File: config.mk
export PLATFORM = ihp-sg13g2
export DESIGN_NAME = m_cycleacc_flat
export DESIGN_NICKNAME = d
export VERILOG_FILES = /design/src/rtl/m_cycleacc_if.sv /design/src/rtl/m_cycleacc.sv /design/src/flat_wrapper.sv
export SDC_FILE = /design/constraint.sdc
export NUM_CORES = 1
export LEC_CHECK = 0
export ABC_AREA = 1
export ABC_CLOCK_PERIOD_IN_PS = 2680
export BUFFER_PORTS_ARGS = -buffer_cell sg13g2_buf_2
export CAP_MARGIN = 40
export CORE_MARGIN = 17
export CORE_UTILIZATION = 45
export DETAILED_ROUTE_END_ITERATION = 7
export PLACE_DENSITY = 0.6
export SLEW_MARGIN = 10
export SYNTH_ARGS = -nofsm -noshare
export SYNTH_HDL_FRONTEND = slang
export SYNTH_SLANG_ARGS = --single-unit
File: constraint.sdc
create_clock -name clk -period 2.68 [get_ports clk]
set_input_delay 0.804 -clock clk [delete_from_list [all_inputs] [get_ports clk]]
set_output_delay 0.804 -clock clk [all_outputs]
set_load 0.03 [all_outputs]
File: src/rtl/m_cycleacc_if.sv
// m_cycleacc_if: register bus between a bus master and the cycle accumulator.
//   STB_I  strobe, held by the master until ACK_O
//   WE_I   write enable
//   ADR_I  word select: 0 mcycle, 1 mcycleh, 2 mtimecmp, 3 mtimecmph
//   DAT_I  write data
//   DAT_O  read data, valid while ACK_O=1, zero otherwise
//   ACK_O  one-cycle acknowledge pulse per access
interface m_cycleacc_if;
  logic        STB_I;
  logic        WE_I;
  logic [1:0]  ADR_I;
  logic [31:0] DAT_I;
  logic [31:0] DAT_O;
  logic        ACK_O;

  modport master (
    output STB_I, WE_I, ADR_I, DAT_I,
    input  DAT_O, ACK_O
  );

  modport slave (
    input  STB_I, WE_I, ADR_I, DAT_I,
    output DAT_O, ACK_O
  );
endinterface

File: src/rtl/m_cycleacc.sv
// m_cycleacc: 64-bit machine cycle accumulator with mtimecmp timer compare.
//   Each opcode fetch presents the cycle count of the previous instruction
//   (incr, 0..63) which is added into mcycle while the core runs.
// Parameters:
//   SPLITCARRY  1: low-word carry reaches the high word one cycle later
//               0: single-cycle 64-bit add
//   CMP_EN      1: mtimecmp and mtip implemented; 0: mtimecmp reads 0, mtip=0
// Ports:
//   clk, rst_n    clock, asynchronous active-low reset
//   corerunning   accumulation enable
//   incr_valid    one-cycle pulse: incr is valid
//   incr          cycles to add
//   bus           register bus (slave side)
//   mtip          registered timer interrupt pending
module m_cycleacc #(
  parameter bit SPLITCARRY = 1'b1,
  parameter bit CMP_EN     = 1'b1
) (
  input  logic         clk,
  input  logic         rst_n,
  input  logic         corerunning,
  input  logic         incr_valid,
  input  logic [5:0]   incr,
  m_cycleacc_if.slave  bus,
  output logic         mtip
);

  logic [31:0] lo_reg, lo_next;
  logic [31:0] hi_reg, hi_next;
  logic        carry_pend_reg, carry_pend_next;
  logic [31:0] hi_shadow_reg;
  logic        ack_reg;
  logic [31:0] dat_reg;
  logic        mtip_reg;
  logic [63:0] cmp_word;

  logic        acc;
  logic        bus_act;
  logic        bus_wr;
  logic        bus_rd;
  logic        wr_lo;
  logic        wr_hi;
  logic [32:0] lo_sum;
  logic        carry_new;
  logic [31:0] rd_mux;

  assign acc     = incr_valid & corerunning;
  // A new access is taken only when no acknowledge is outstanding, which
  // yields exactly one ACK_O pulse per strobe and two cycles per access.
  assign bus_act = bus.STB_I & ~ack_reg;
  assign bus_wr  = bus_act & bus.WE_I;
  assign bus_rd  = bus_act & ~bus.WE_I;
  assign wr_lo   = bus_wr & (bus.ADR_I == 2'd0);
  assign wr_hi   = bus_wr & (bus.ADR_I == 2'd1);

  assign lo_sum    = {1'b0, lo_reg} + {27'd0, incr};
  // A low-word write discards the same-cycle increment and therefore its carry.
  assign carry_new = acc & ~wr_lo & lo_sum[32];

  always_comb begin
    lo_next         = lo_reg;
    hi_next         = hi_reg;
    carry_pend_next = 1'b0;

    if (wr_lo) begin
      lo_next = bus.DAT_I;
    end else if (acc) begin
      lo_next = lo_sum[31:0];
    end

    if (wr_hi) begin
      // Written high word replaces both the pending and the same-cycle carry.
      hi_next = bus.DAT_I;
    end else if (SPLITCARRY) begin
      // A carry already pending belongs to the committed high word, so it is
      // applied even in a cycle where the low word is written.
      hi_next         = hi_reg + {31'd0, carry_pend_reg};
      carry_pend_next = carry_new;
    end else begin
      hi_next = hi_reg + {31'd0, carry_new};
    end
  end

  always_comb begin
    rd_mux = 32'd0;
    case (bus.ADR_I)
      2'd0: rd_mux = lo_reg;
      2'd1: rd_mux = hi_shadow_reg;
      2'd2: rd_mux = cmp_word[31:0];
      2'd3: rd_mux = cmp_word[63:32];
      default: rd_mux = 32'd0;
    endcase
  end

  always_ff @(posedge clk or negedge rst_n) begin
    if (!rst_n) begin
      lo_reg         <= 32'd0;
      hi_reg         <= 32'd0;
      carry_pend_reg <= 1'b0;
      hi_shadow_reg  <= 32'd0;
      ack_reg        <= 1'b0;
      dat_reg        <= 32'd0;
    end else begin
      lo_reg         <= lo_next;
      hi_reg         <= hi_next;
      carry_pend_reg <= carry_pend_next;
      ack_reg        <= bus_act;
      dat_reg        <= bus_rd ? rd_mux : 32'd0;
      // Reading the low word snapshots the committed high word (including a
      // pending carry) so a following high-word read is coherent.
      if (bus_rd && (bus.ADR_I == 2'd0)) begin
        hi_shadow_reg <= hi_reg + {31'd0, carry_pend_reg};
      end
    end
  end

  generate
    if (CMP_EN) begin : g_cmp
      for (genvar gi = 0; gi < 2; gi++) begin : g_half
        localparam logic [1:0] HALF_ADR = 2'(gi + 2);
        logic [31:0] half_reg;

        always_ff @(posedge clk or negedge rst_n) begin
          if (!rst_n) begin
            half_reg <= 32'hFFFF_FFFF;
          end else if (bus_wr && (bus.ADR_I == HALF_ADR)) begin
            half_reg <= bus.DAT_I;
          end
        end

        assign cmp_word[gi*32 +: 32] = half_reg;
      end

      // While a carry is in flight {hi,lo} is not the true count, so the
      // previous decision is held rather than glitching.
      always_ff @(posedge clk or negedge rst_n) begin
        if (!rst_n) begin
          mtip_reg <= 1'b0;
        end else if (!carry_pend_reg) begin
          mtip_reg <= ({hi_reg, lo_reg} >= cmp_word);
        end
      end
    end else begin : g_nocmp
      assign cmp_word = 64'd0;
      assign mtip_reg = 1'b0;
    end
  endgenerate

  assign bus.ACK_O = ack_reg;
  assign bus.DAT_O = dat_reg;
  assign mtip      = mtip_reg;

endmodule
File: src/flat_wrapper.sv
// flat-port wrapper written by rule: the top's interface ports become plain ports
module m_cycleacc_flat 
#(
  parameter bit SPLITCARRY = 1'b1,
  parameter bit CMP_EN     = 1'b1
)
  (clk, rst_n, corerunning, incr_valid, incr, mtip, bus_STB_I, bus_WE_I, bus_ADR_I, bus_DAT_I, bus_DAT_O, bus_ACK_O);
  m_cycleacc_if bus_i ();
  input  logic clk;
  input  logic rst_n;
  input  logic corerunning;
  input  logic incr_valid;
  input  logic [5:0] incr;
  output logic mtip;
  input wire logic [$bits(bus_i.STB_I)-1:0] bus_STB_I;
  input wire logic [$bits(bus_i.WE_I)-1:0] bus_WE_I;
  input wire logic [$bits(bus_i.ADR_I)-1:0] bus_ADR_I;
  input wire logic [$bits(bus_i.DAT_I)-1:0] bus_DAT_I;
  output wire logic [$bits(bus_i.DAT_O)-1:0] bus_DAT_O;
  output wire logic [$bits(bus_i.ACK_O)-1:0] bus_ACK_O;
  assign bus_i.STB_I = bus_STB_I;
  assign bus_i.WE_I = bus_WE_I;
  assign bus_i.ADR_I = bus_ADR_I;
  assign bus_i.DAT_I = bus_DAT_I;
  assign bus_DAT_O = bus_i.DAT_O;
  assign bus_ACK_O = bus_i.ACK_O;
  m_cycleacc #(.SPLITCARRY(SPLITCARRY), .CMP_EN(CMP_EN)) u_core (.clk(clk), .rst_n(rst_n), .corerunning(corerunning), .incr_valid(incr_valid), .incr(incr), .bus(bus_i), .mtip(mtip));
endmodule
File: ihp-sg13g2_excerpts/config.mk
# Some lines of ihp-sg13g2/config.mk
# The design's config.mk overrides what is set with ?=.
export DONT_USE_CELLS += \
sg13g2_lgcp_1 \
sg13g2_sighold \
sg13g2_slgcp_1 \
sg13g2_dfrbp_2
export MIN_ROUTING_LAYER    ?= Metal2
export MAX_ROUTING_LAYER    ?= Metal5
File: ihp-sg13g2_excerpts/tech.lef
# Some lines of ihp-sg13g2/lef/sg13g2_tech.lef
LAYER Metal1
  TYPE ROUTING ;
  DIRECTION HORIZONTAL ;
  PITCH 0.42 ;
  WIDTH 0.16 ;
END Metal1
LAYER Metal2
  TYPE ROUTING ;
  DIRECTION VERTICAL ;
  PITCH 0.48 ;
  WIDTH 0.20 ;
END Metal2
LAYER Metal3
  TYPE ROUTING ;
  DIRECTION HORIZONTAL ;
  PITCH 0.42 ;
  WIDTH 0.20 ;
END Metal3
LAYER Metal4
  TYPE ROUTING ;
  DIRECTION VERTICAL ;
  PITCH 0.48 ;
  WIDTH 0.20 ;
END Metal4
LAYER Metal5
  TYPE ROUTING ;
  DIRECTION HORIZONTAL ;
  PITCH 0.42 ;
  WIDTH 0.20 ;
END Metal5
# Some lines of ihp-sg13g2/lef/sg13g2_stdcell.lef
SITE CoreSite
  CLASS CORE ;
  SIZE 0.48 BY 3.78 ;
END CoreSite
File: ihp-sg13g2_excerpts/setRC.tcl
# Some lines of ihp-sg13g2/setRC.tcl
# Resistance in kohm and capacitance in pF, per um of wire. Final timing uses extracted values instead.
set_layer_rc -layer Metal2 -resistance 2.53519E-03 -capacitance 1.69121E-04
set_layer_rc -layer Metal3 -resistance 1.54329E-03 -capacitance 1.82832E-04
set_layer_rc -layer Metal4 -resistance 6.31424E-04 -capacitance 1.66454E-04
set_layer_rc -layer Metal5 -resistance 6.84051E-04 -capacitance 8.57431E-05
set_wire_rc -signal -resistance 2.07259E-03 -capacitance 1.73072E-04
set_wire_rc -clock -resistance 2.48603E-03 -capacitance 1.44812E-04
File: ihp-sg13g2_excerpts/cells.lib
/* An excerpt, not the whole library; the values are those that the flow read. Cells: for some kinds
   of gate, the type with the most instances after synthesis (run 1). Some cells of the worst setup
   path after synthesis (run 1) are included. Some of that path's arcs have their delay table, in
   full. The other tables are samples, cut to their first index points. Everything else is left out.
   */
/* ihp-sg13g2/lib/sg13g2_stdcell_typ_1p20V_25C.lib */
library (sg13g2_stdcell_typ_1p20V_25C) {
  delay_model : table_lookup;
  capacitive_load_unit (1,pf);
  leakage_power_unit : "1pW";
  time_unit : "1ns";
  voltage_unit : "1V";
  nom_temperature : 25;
  nom_voltage : 1.2;
  operating_conditions (sg13g2_stdcell_typ_1p20V_25C) {
    process : 1;
    temperature : 25;
    voltage : 1.2;
  }
  lu_table_template (TIMING_DELAY_7x7ds1) {
    variable_1 : input_net_transition;
    variable_2 : total_output_net_capacitance;
  }
  power_lut_template (passive_POWER_7x1ds1) {
    variable_1 : input_transition_time;
  }
  cell (sg13g2_dfrbpq_1) {
    area : 48.9888;
    cell_leakage_power : 510.516;
    pin (Q) {
      direction : "output";
      function : "IQ";
      max_capacitance : 0.3;
    }
    pin (CLK) {
      direction : "input";
      capacitance : 0.00276968;
      internal_power () {
        rise_power (passive_POWER_7x1ds1) {
          index_1 ("0.0186, 0.0966, 0.174");
          values ( \
            "0.0110468, 0.0106605, 0.0106869" \
          );
        }
      }
    }
    pin (D) {
      direction : "input";
      capacitance : 0.00141962;
    }
    pin (RESET_B) {
      direction : "input";
      capacitance : 0.00508666;
    }
    ff (IQ,IQN) {
      clear : "RESET_B'";
      clocked_on : "CLK";
      next_state : "D";
    }
  }
  cell (sg13g2_nand2_1) {
    area : 7.2576;
    cell_leakage_power : 81.2456;
    pin (Y) {
      direction : "output";
      function : "!(A*B)";
      max_capacitance : 0.3;
    }
    pin (A) {
      direction : "input";
      capacitance : 0.00288593;
    }
    pin (B) {
      direction : "input";
      capacitance : 0.00297812;
    }
  }
  cell (sg13g2_nand4_1) {
    area : 10.8864;
    pin (Y) {
      direction : "output";
      function : "!(A*B*C*D)";
      max_capacitance : 0.3;
      timing () {
        related_pin : "A";
        timing_sense : negative_unate;
        timing_type : combinational;
        cell_fall (TIMING_DELAY_7x7ds1) {
          index_1 ("0.0186, 0.0966, 0.174, 0.3294, 0.6408, 1.263, 2.5074");
          index_2 ("0.001, 0.0234, 0.039, 0.0648, 0.108, 0.18, 0.3");
          values ( \
            "0.0571422, 0.23621, 0.358715, 0.560983, 0.899797, 1.46363, 2.40448", \
            "0.0832838, 0.269501, 0.392465, 0.595222, 0.934148, 1.49842, 2.43911", \
            "0.101703, 0.302745, 0.426483, 0.629321, 0.968394, 1.53301, 2.47339", \
            "0.128065, 0.362824, 0.492718, 0.69756, 1.03638, 1.60097, 2.54196", \
            "0.166688, 0.458366, 0.607765, 0.829731, 1.17673, 1.74079, 2.68016", \
            "0.222943, 0.598115, 0.783269, 1.04512, 1.43144, 2.02012, 2.9652", \
            "0.306275, 0.798252, 1.03454, 1.36326, 1.83016, 2.50546, 3.51282" \
          );
        }
      }
    }
    pin (A) {
      direction : "input";
      capacitance : 0.00287103;
    }
    pin (B) {
      direction : "input";
      capacitance : 0.00301034;
    }
    pin (C) {
      direction : "input";
      capacitance : 0.00302907;
    }
    pin (D) {
      direction : "input";
      capacitance : 0.00299934;
    }
  }
  cell (sg13g2_nor2_1) {
    area : 7.2576;
    cell_leakage_power : 82.9235;
    pin (Y) {
      direction : "output";
      function : "!(A+B)";
      max_capacitance : 0.3;
    }
    pin (A) {
      direction : "input";
      capacitance : 0.00304068;
    }
    pin (B) {
      direction : "input";
      capacitance : 0.00291906;
    }
  }
  cell (sg13g2_nor3_1) {
    area : 9.072;
    pin (Y) {
      direction : "output";
      function : "!(A+B+C)";
      max_capacitance : 0.3;
      timing () {
        related_pin : "C";
        timing_sense : negative_unate;
        timing_type : combinational;
        cell_rise (TIMING_DELAY_7x7ds1) {
          index_1 ("0.0186, 0.0966, 0.174, 0.3294, 0.6408, 1.263, 2.5074");
          index_2 ("0.001, 0.0234, 0.039, 0.0648, 0.108, 0.18, 0.3");
          values ( \
            "0.05497, 0.255903, 0.392517, 0.618077, 0.995398, 1.62475, 2.67217", \
            "0.079928, 0.28532, 0.42247, 0.648649, 1.02742, 1.6559, 2.70405", \
            "0.0963977, 0.315647, 0.452484, 0.678887, 1.0568, 1.68655, 2.73439", \
            "0.11943, 0.375461, 0.516709, 0.74326, 1.12112, 1.75048, 2.79877", \
            "0.152682, 0.473243, 0.633798, 0.873176, 1.25466, 1.88333, 2.93113", \
            "0.200094, 0.611651, 0.809913, 1.09075, 1.50509, 2.14683, 3.19143", \
            "0.268871, 0.802406, 1.05985, 1.41127, 1.91209, 2.6306, 3.7215" \
          );
        }
      }
    }
    pin (A) {
      direction : "input";
      capacitance : 0.00301098;
    }
    pin (B) {
      direction : "input";
      capacitance : 0.00302226;
    }
    pin (C) {
      direction : "input";
      capacitance : 0.00289876;
    }
  }
  cell (sg13g2_o21ai_1) {
    area : 9.072;
    pin (Y) {
      direction : "output";
      function : "!((A1+A2)*B1)";
      max_capacitance : 0.3;
      timing () {
        related_pin : "A1";
        timing_sense : negative_unate;
        timing_type : combinational;
        cell_rise (TIMING_DELAY_7x7ds1) {
          index_1 ("0.0186, 0.0966, 0.174, 0.3294, 0.6408, 1.263, 2.5074");
          index_2 ("0.001, 0.0234, 0.039, 0.0648, 0.108, 0.18, 0.3");
          values ( \
            "0.0668415, 0.223627, 0.330984, 0.508018, 0.804765, 1.29807, 2.12143", \
            "0.0953483, 0.256032, 0.363672, 0.540956, 0.837477, 1.33134, 2.15476", \
            "0.113884, 0.283765, 0.391799, 0.569293, 0.86581, 1.36012, 2.18272", \
            "0.14018, 0.334521, 0.447091, 0.626565, 0.923634, 1.41808, 2.24234", \
            "0.177062, 0.419033, 0.545726, 0.737104, 1.04045, 1.5361, 2.35958", \
            "0.230108, 0.545586, 0.69841, 0.92049, 1.25197, 1.76604, 2.59242", \
            "0.311662, 0.729801, 0.929623, 1.20332, 1.59581, 2.17108, 3.04503" \
          );
        }
      }
    }
    pin (A1) {
      direction : "input";
      capacitance : 0.00337155;
    }
    pin (A2) {
      direction : "input";
      capacitance : 0.0033406;
    }
    pin (B1) {
      direction : "input";
      capacitance : 0.00320963;
    }
  }
}
; Yosys cells after proc, flatten, opt, wreduce, memory -nomap -nowiden
; Cells that the tools add are included.
[totals]
inputBits = 46
word_cells = 37
ff_bits = 195
output_inout_bits = 34
[classes]
bitwise = 11
addsub = 2
magnitude_cmp = 1
reduce_logical = 5
eq_ne = 3
mux = 6
[op_table]
columns = cell, n
row1 = $mux W32, 4
row2 = $pmux W32 S4, 1
row3 = $ge A64 B64 Y1, 1
row4 = $add A32 B6 Y33, 1
row5 = $add A32 B1 Y32, 1
row6 = $and A1 B1 Y1, 8
row7 = $eq A2 B2 Y1 const B, 2
row8 = $logic_and A1 B1 Y1, 3
row9 = $not A1 Y1, 3
row10 = $eq A2 B1 Y1 const B, 1
row11 = $logic_not A2 Y1, 1
row12 = $reduce_bool A2 Y1, 1
row13 = $mux W1, 1

; Logic depth before layout (Yosys ltp)
; Gate-level depths: netlist (run 1).
[logic_depth]
word_depth = 8
mapped_depth = 23
ltp_nobuf = 22

; Worst setup path before layout (run 1)
; Ideal clock, no wire load.
[synth_path]
kind = input-to-reg
startpoint = in incr[0]
endpoint = reg u_core.lo_reg[31]
t_required_ps = 2560
setup_ps = 120
path_buffers = 2
setup_slack_ps = 173
arrival_ps = 2387
cell_stages = 17
cell_sequence = nand2_1 -> o21ai_1 -> nand2_1 -> nand3_1 -> nand3_1 -> nand3_1 -> nand4_1 -> buf_1 -> nor3_2 -> nand4_1 -> buf_1 -> nor3_1 -> nand3_1 -> nor2_1 -> nand2_1 -> nand3_1 -> nand2_1
[synth_between]
elab_chain_len = 3
[synth_rtl]
columns = element, line_no
row1 = from (decl), flat_wrapper.sv:13  ; input logic [5:0] incr;
row2 = $add A32 B6 Y33, m_cycleacc.sv:56  ; assign lo_sum = {1'b0, lo_reg} + {27'd0, incr};
row3 = $mux W32, m_cycleacc.sv:67  ; end else if (acc) begin
row4 = $mux W32, m_cycleacc.sv:65  ; if (wr_lo) begin
row5 = to (signal assigned), m_cycleacc.sv:104  ; lo_reg <= lo_next;
row6 = to (decl), m_cycleacc.sv:28  ; logic [31:0] lo_reg, lo_next;
; Every way passes these cells. The select of a mux whose other input is x is not followed.
; A chain may end at the register's enable or synchronous reset.

; Final worst setup path (run 1)
[layout_path]
startpoint = reg u_core.carry_pend_reg
endpoint = reg u_core.hi_reg[29]
[layout_between]
elab_chain_len = 2
[layout_rtl]
columns = element, line_no
row1 = from (decl), m_cycleacc.sv:30  ; logic carry_pend_reg, carry_pend_next;
row2 = from (signal assigned), m_cycleacc.sv:106  ; carry_pend_reg <= carry_pend_next;
row3 = $add A32 B1 Y32, m_cycleacc.sv:77  ; hi_next = hi_reg + {31'd0, carry_pend_reg};
row4 = $mux W32, m_cycleacc.sv:71  ; if (wr_hi) begin
row5 = net u_core.hi_next[29], m_cycleacc.sv:29  ; logic [31:0] hi_reg, hi_next;
row6 = to (signal assigned), m_cycleacc.sv:105  ; hi_reg <= hi_next;
row7 = to (decl), m_cycleacc.sv:29
; The timed path passes the listed nets, and every way through them passes these cells.

; Use of the excerpt's cells after synthesis (run 1)
[synth_cell_usage]
columns = lib_cell, n, total_area_um2
row1 = dfrbpq_1, 195, 9552.8
row2 = nor2_1, 192, 1393.5
row3 = nand2_1, 175, 1270.1
row4 = o21ai_1, 110, 997.9
row5 = nor3_1, 24, 217.7
row6 = nand4_1, 9, 98.0
row7 = other types (24), 547, 5109.7
row8 = all cells, 1252, 18639.7

; Cell delays on the worst setup path before layout (run 1)
; Ideal clock, no wire load.
[synth_launch]
kind = input-to-reg
input_arrival_ns = 0.8040
[synth_arcs]
columns = lib_cell, pins, edges, in_slew_ns, load_cap_pF, arc_delay_ns, out_arrival_ns
row1 = nand2_1, B->Y, rise->fall, 0.0000, 0.0089, 0.0609, 0.8649
row2 = o21ai_1, A1->Y, fall->rise, 0.0714, 0.0081, 0.1370, 1.0018
row3 = nand2_1, A->Y, rise->fall, 0.1188, 0.0057, 0.0816, 1.0834
row4 = nand3_1, A->Y, fall->rise, 0.0616, 0.0058, 0.0548, 1.1382
row5 = nand3_1, A->Y, rise->fall, 0.0529, 0.0057, 0.0847, 1.2229
row6 = nand3_1, A->Y, fall->rise, 0.0762, 0.0058, 0.0599, 1.2828
row7 = nand4_1, A->Y, rise->fall, 0.0528, 0.0022, 0.0786, 1.3614
row8 = buf_1, A->X, fall->fall, 0.0692, 0.0165, 0.1127, 1.4742
row9 = nor3_2, C->Y, fall->rise, 0.0603, 0.0140, 0.1185, 1.5927
row10 = nand4_1, A->Y, rise->fall, 0.1275, 0.0022, 0.1012, 1.6939
row11 = buf_1, A->X, fall->fall, 0.0802, 0.0164, 0.1172, 1.8112
row12 = nor3_1, C->Y, fall->rise, 0.0602, 0.0168, 0.2113, 2.0225
row13 = nand3_1, A->Y, rise->fall, 0.2455, 0.0086, 0.1582, 2.1806
row14 = nor2_1, B->Y, fall->rise, 0.1291, 0.0029, 0.0767, 2.2574
row15 = nand2_1, A->Y, rise->fall, 0.0635, 0.0028, 0.0519, 2.3092
row16 = nand3_1, A->Y, fall->rise, 0.0374, 0.0029, 0.0372, 2.3464
row17 = nand2_1, A->Y, rise->fall, 0.0471, 0.0014, 0.0404, 2.3869
[synth_capture]
arrival_ns = 2.3869
t_required_ns = 2.5597
setup_slack_ns = 0.1729

==> results of run 1 <==
[worst reg2reg max path: stages (launching register included)]
cell      delay [ns]
dfrbpq_1        0.20
nand2_2         0.08
nor2_2          0.09
nand2_2         0.07
nor2_2          0.08
nand2_2         0.07
nor2_2          0.09
nand2_2         0.09
nor2_2          0.11
nand2_2         0.09
nor2_2          0.07
nand3_1         0.18
nor2_2          0.09
nand3_1         0.10
buf_4           0.11
nor3_2          0.11
nand3_1         0.12
buf_4           0.11
nor3_2          0.10
buf_8           0.11
nand2_1         0.05
xnor2_1         0.11
nand2_1         0.07
nand2_1         0.04
[worst max-delay path by stage]
stage	start	endpoint	slack, ns
after floorplan	incr[0]	u_core.lo_reg[31]	0.17
after global placement	incr[0]	u_core.lo_reg[31]	0.03
after detailed placement	incr[0]	u_core.lo_reg[30]	0.03
after CTS	u_core.carry_pend_reg	u_core.hi_reg[29]	0.23
after global routing	u_core.carry_pend_reg	u_core.hi_shadow_reg[29]	0.02
final	u_core.carry_pend_reg	u_core.hi_reg[29]	0.21
[report_power, final]
part / internal, uW / switching, uW
registers: 4740 / 378
logic: 585 / 818
clock network: 1780 / 906
[per-stage QoR]
step                hold slack [ns]  cells  power [uW]  utilization, %  instance area (sq um)
CTS                           0.278   1446        9230            52.6                  21400
finish                        0.275   1446        9200            52.6                  21400
global route                  0.304   1446        9600            52.6                  21400
global placement              0.266   1392        6510            48.8                  19900
floorplan                     0.272   1252        6080               -                  18600
detailed placement            0.269   1394        6540            48.9                  19900
[cells in the final DEF, fill, tap and decap left out, types with 35 or more instances in the layout]
cell      count
dfrbpq_1    195
o21ai_1     110
a21oi_1     114
buf_1       122
buf_8        35
inv_1       135
a22oi_1      38
nor2_1      192
nand2_1     175
buf_2        90
[per-layer routing]
layer   share of wire (%)  wire, um
Metal2                 53     20600
Metal3                 45     17600
Metal4                2.1       799
Metal5                  0         0
[cell families after synthesis]
family / share of synthesized area [%]
flops: 51.2
xor+xnor: 3.35
buf+inv: 6.82
simple gates: 20.8
compound gates: 15.8
mux: 1.95
[layout make-up]
class                      instances  share of cell area (%)
clock buffer                      49                    7.03
multi-input combinational        850                    36.5
sequential                       195                    44.7
timing repair buffer             216                    8.31
inverter                         133                    3.39
clock inverter                     3                  0.0763
==> flow_summary.toml, run 1 <==
[clock_tree]
htree_num_levels = 5
postCtsSetupRepairBufs = 0
clk_path_buf_depth = 3
cts.clk_slew.worst_paths_ns = 0.03
ctsResizeCount = 0
cts_tree = "built"
cts_buffers = 49
clock_latency_ns = 0.37
holdBufCountCts = 0
clock-sinks = 195
cts-root-buf = "buf_8"

[global_routing]
top_usage_layer = "Metal2"
grt.total_usage_pct = 9.28
grt_max_degree = 17
antenna_found_initial = 0
grt_pass1_wl_um = 60700
grt_pass1_vias = 9022
use_metal4_pct = 0
metal2_usage_pct = 22.5
metal3_usage_pct = 15.3
gr-total-overflow = 0

[yosys]
ys_warn_count = 1
ys_ff_latch = 195
synth_area_leader_cell = "dfrbpq_1"
ys_top_cells_by_count = "195 x dfrbpq_1, 192 x nor2_1, 175 x nand2_1"
synth_nets = 1298
yosysUniqueCellTypes = 30
synth.cell_area_sq_um = 18600
synth.avg_cell_area_sq_um = 14.9
syn_inst = 1252
yosysMostFrequentCell = "dfrbpq_1"
synth_area_leaders = "dfrbpq_1 51%, nor2_1 7.5%, nand2_1 6.8%"
ys_seq_area_share_pct = 51.2
yosys.area.top_type_share_pct = 51.2
synth_ff_type = "dfrbpq_1"

[timing]
hold_viol = 0
fin_ws_ns = 0.214
rsz0062_at_grt = "no"
fin_crit_sh_pct = 92.0
slew_headroom_pct = 85.1
setup_tns_ns = 0
setup_viol = 0
clock_skew_ns = 0.00590
drv_slew = 0
worstMarginPinSlew_ns = 0.374
max_freq_ghz = 0.406
fin_crit_ns = 2.47
drv_fanout = 1

[cells_and_area]
largest_register_ffs = 64
seq_area_sq_um = 9550
final_nets = 1491
nFillCells = 2380
insertedDiodeCount = 0
drive_above_1_share_pct = 11.0
area_growth_pct = 14.8
multi_input_area_sq_um = 7820

[hold_path]
hold_path_depth = 1
hold_end = "u_core.bus.ACK_O"
hold_class = "reg2reg"
min_from = "u_core.bus.ACK_O"

[worst_setup_path]
critical_path.top_delay_family = "simple AND/OR/NAND/NOR gates"
critPathCaptureType = "flip-flop"
crit_required_ns = 2.94
cp_num_cells = 23
cp_cell_sequence = "nand2_2 -> nor2_2 -> nand2_2 -> nor2_2 -> nand2_2 -> nor2_2 -> nand2_2 -> nor2_2 -> nand2_2 -> nor2_2 -> nand3_1 -> nor2_2 -> nand3_1 -> buf_4 -> nor3_2 -> nand3_1 -> buf_4 -> nor3_2 -> buf_8 -> nand2_1 -> xnor2_1 -> nand2_1 -> nand2_1"
crit_path_start_kind = "flip-flop"
critPathMostFrequentCell = "nor2_2"
r2r-start = "u_core.carry_pend_reg"
r2r_setup_slack_ns = 0.21
slowest_delay_ns = 0.20
crit_buf_inv = 3
arrival_ns = 2.72
worstPathMaxFanout = 4
worst_path_max_delay_cell = "dfrbpq_1"
reg2regPathDepth = 23
path_class = "reg2reg"
rr_endpoint = "u_core.hi_reg[29]"

[run]
drv_cap = 0

[floorplanning]
die_h_um = 238
num_rows = 53
initial_core_util_pct = 45.8
core_area_sq_um = 40700
num_tap_cells = 0
die_w_um = 238
pin_count = 80
dieArea_sq_um = 56400

[place]
dp_slack_ns = 0.0264
hpwl_um = 30400
gp_congestion = 0.472
portBuffers = 79

[routing]
firstDrtPassIters = 5
first_iter_violations = 450
routed_via_density = 6.10
ant_nets = 0
drc = 0
vias = 8820
wl_per_cell_um = 26.9
drt-total-wl_um = 38900

[power_and_ir_drop]
peakVddDrop_mv = 10.7
leakagePower_uw = 1.31
powerDensity_nw_per_um2 = 430

[outcome]
violations = "fanout limit"
outcome = "complete, but fails checks"
Power figures use the tool's default switching activity.
==> run 2: changes to the inputs <==
--- a/config.mk
+++ b/config.mk
@@ -12,7 +12,7 @@
 export CORE_MARGIN = 17
 export CORE_UTILIZATION = 45
 export DETAILED_ROUTE_END_ITERATION = 7
-export PLACE_DENSITY = 0.6
+export PLACE_DENSITY = 0.61
 export SLEW_MARGIN = 10
 export SYNTH_ARGS = -nofsm -noshare
 export SYNTH_HDL_FRONTEND = slang
==> run 2 against run 1 <==
Compared with the run above: the flow still finishes with violations (fanout limit); highest routed layer unchanged; critical endpoint is now u_core.hi_shadow_reg[31]; first-iteration DRC count fell by 16%; hold slack better by 0.0058 ns; sequential power about the same; core utilization is 0.12 points lower; count of clock-buffer cells in the layout unchanged; final area down 0.23%; routed wire length down 1.7%; global-route usage shrank 0.091 points; largest power group unchanged; non-clock buffer count fell by 10; fmax grew 2.7%; sequential share of layout area increased by 0.10 points.
==> flow_summary.toml, run 2 (synthesized netlist as in run 1, its figures left out) <==
[floorplanning]
initial_core_util_pct = 45.8
num_rows = 53
die_h_um = 238
num_tap_cells = 0
die_w_um = 238
pin_count = 80
core_area_sq_um = 40700
dieArea_sq_um = 56400

[cells_and_area]
layout_common_cells = "195 x dfrbpq_1, 192 x nor2_1, 175 x nand2_1"
final_nets = 1481
area_growth_pct = 14.5
instances_no_fill = 1436
largest_register_ffs = 64
final_common_cell = "dfrbpq_1"
drive_above_1_share_pct = 11.0
insertedDiodeCount = 0

[routing]
wl_metal3_um = 17400
wl_metal4_um = 891
routed_via_density = 6.14
drc = 0
firstDrtPassIters = 4
wl_per_cell_um = 26.7
drt-total-wl_um = 38300
ant_nets = 0
route.layer.metal2.wl_um = 20000
first_iter_violations = 377
vias = 8824

[worst_setup_path]
crit_buf_inv = 3
critPathCaptureType = "flip-flop"
arrival_ns = 2.66
worst_path_max_delay_cell = "dfrbpq_1"
crit_path_start_kind = "flip-flop"
cp_cell_sequence = "nand2_2 -> nor2_2 -> nand2_2 -> nor2_2 -> nand2_2 -> nor2_2 -> nand2_2 -> nor2_2 -> nand2_2 -> nor2_2 -> nand3_1 -> nor2_2 -> nand3_1 -> buf_1 -> nor3_2 -> nand3_1 -> buf_1 -> nor3_2 -> buf_8 -> nand2_2 -> xnor2_1 -> nand2_1 -> nand2_1"
crit_required_ns = 2.94
slowest_delay_ns = 0.20
worstPathMaxFanout = 4
path_class = "reg2reg"
critical_path.top_delay_family = "simple AND/OR/NAND/NOR gates"

[timing]
worstMarginPinSlew_ns = 0.409
max_freq_ghz = 0.416
fin_crit_ns = 2.40
rsz0062_at_grt = "no"
drv_slew = 0
fin_crit_sh_pct = 89.6
clock_skew_ns = 0.00658
hold_slack_ns = 0.281
drv_fanout = 1
slew_headroom_pct = 83.7
setup_viol = 0
hold_viol = 0

[clock_tree]
holdBufCountCts = 0
clock_latency_ns = 0.38
cts_buffers = 49
htree_num_levels = 5
cts-root-buf = "buf_8"
clk_path_buf_depth = 3
cts.clk_slew.worst_paths_ns = 0.03
cts_tree = "built"
postCtsSetupRepairBufs = 0
clock-sinks = 195

[place]
portBuffers = 79
gp_congestion = 0.469
hpwl_um = 29900
place_inst = 1384

[power_and_ir_drop]
powerDensity_nw_per_um2 = 431
leakagePower_uw = 1.32
peakVddDrop_mv = 8.49

[global_routing]
antenna_found_initial = 0
grt_pass1_vias = 9158
grt.total_usage_pct = 9.19
grt_pass1_wl_um = 60200
gr-total-overflow = 0
grt_max_degree = 17

[run]
drv_cap = 0

[outcome]
outcome = "complete, but fails checks"
violations = "fanout limit"

[hold_path]
hold_class = "reg2reg"
==> run 2: cell types whose count changed in the layout (fill, tap and decap cells not counted), sizes merged <==
cell,delta
buf,-10
==> run 2: worst reg2reg max path, stage delays in order (launching register included) <==
cell,delay [ns]
dfrbpq_1,0.20
nand2_2,0.08
nor2_2,0.08
nand2_2,0.08
nor2_2,0.10
nand2_2,0.08
nor2_2,0.08
nand2_2,0.07
nor2_2,0.08
nand2_2,0.08
nor2_2,0.09
nand3_1,0.13
nor2_2,0.13
nand3_1,0.10
buf_1,0.12
nor3_2,0.11
nand3_1,0.09
buf_1,0.11
nor3_2,0.11
buf_8,0.11
nand2_2,0.05
xnor2_1,0.11
nand2_1,0.07
nand2_1,0.04
==> run 2: worst paths after layout <==
path,start,end,slack (ns),cells past startpoint
min in group asynchronous,rst_n,u_core.lo_reg[3],0.89,2
worst min register to register,u_core.bus.ACK_O,u_core.bus.ACK_O,0.28,1
worst min-delay path,u_core.bus.ACK_O,u_core.bus.ACK_O,0.28,1
worst max register to register,u_core.carry_pend_reg,u_core.hi_shadow_reg[31],0.28,23
worst max-delay path,u_core.carry_pend_reg,u_core.hi_shadow_reg[31],0.28,23
max in group asynchronous,rst_n,u_core.lo_reg[14],1.21,4
==> run 2: final cells by class <==
cell class / count / area (sq um)
Clock buffer: 49 / 1500
Clock inverter: 3 / 16.3
Fill cell: 2357 / 19300
Inverter: 133 / 726
Multi-Input combinational cell: 850 / 7820
Sequential cell: 195 / 9550
Timing Repair Buffer: 206 / 1730
==> run 2: routing by layer <==
layer   vias up  GRT usage [%]  part of all wire (%)
Metal2     4018           22.1                    52
Metal3      141           15.2                    45
Metal4        0          0.156                   2.3
Metal1     4665              -                     -
Metal5        -              0                     0
==> run 2: per-stage QoR <==
step / cell area [sq um] / power [uW] / setup WS (ns) / TNS [ns] / util [%]
2_1_floorplan: 18600 / 6080 / 0.173 / 0 / -
3_3_place_gp: 19800 / 6510 / 0.0552 / 0 / 48.7
3_5_place_dp: 19800 / 6540 / -0.00600 / -0.00600 / 48.7
4_1_cts: 21300 / 9220 / 0.240 / 0 / 52.5
5_1_grt: 21300 / 9610 / 0.00121 / 0 / 52.5
6_report: 21300 / 9190 / 0.278 / 0 / 52.5
==> run 2: timing repair <==
action	in CTS	in global routing
resized for setup	0	0
endpoints found under the setup margin	0	3
hold endpoints to repair	0	0
==> run 2: power breakdown <==
part / switching [uW] / internal, uW
Sequential: 377 / 4740
Clock: 891 / 1780
Combinational: 821 / 584
Total: 2090 / 7100
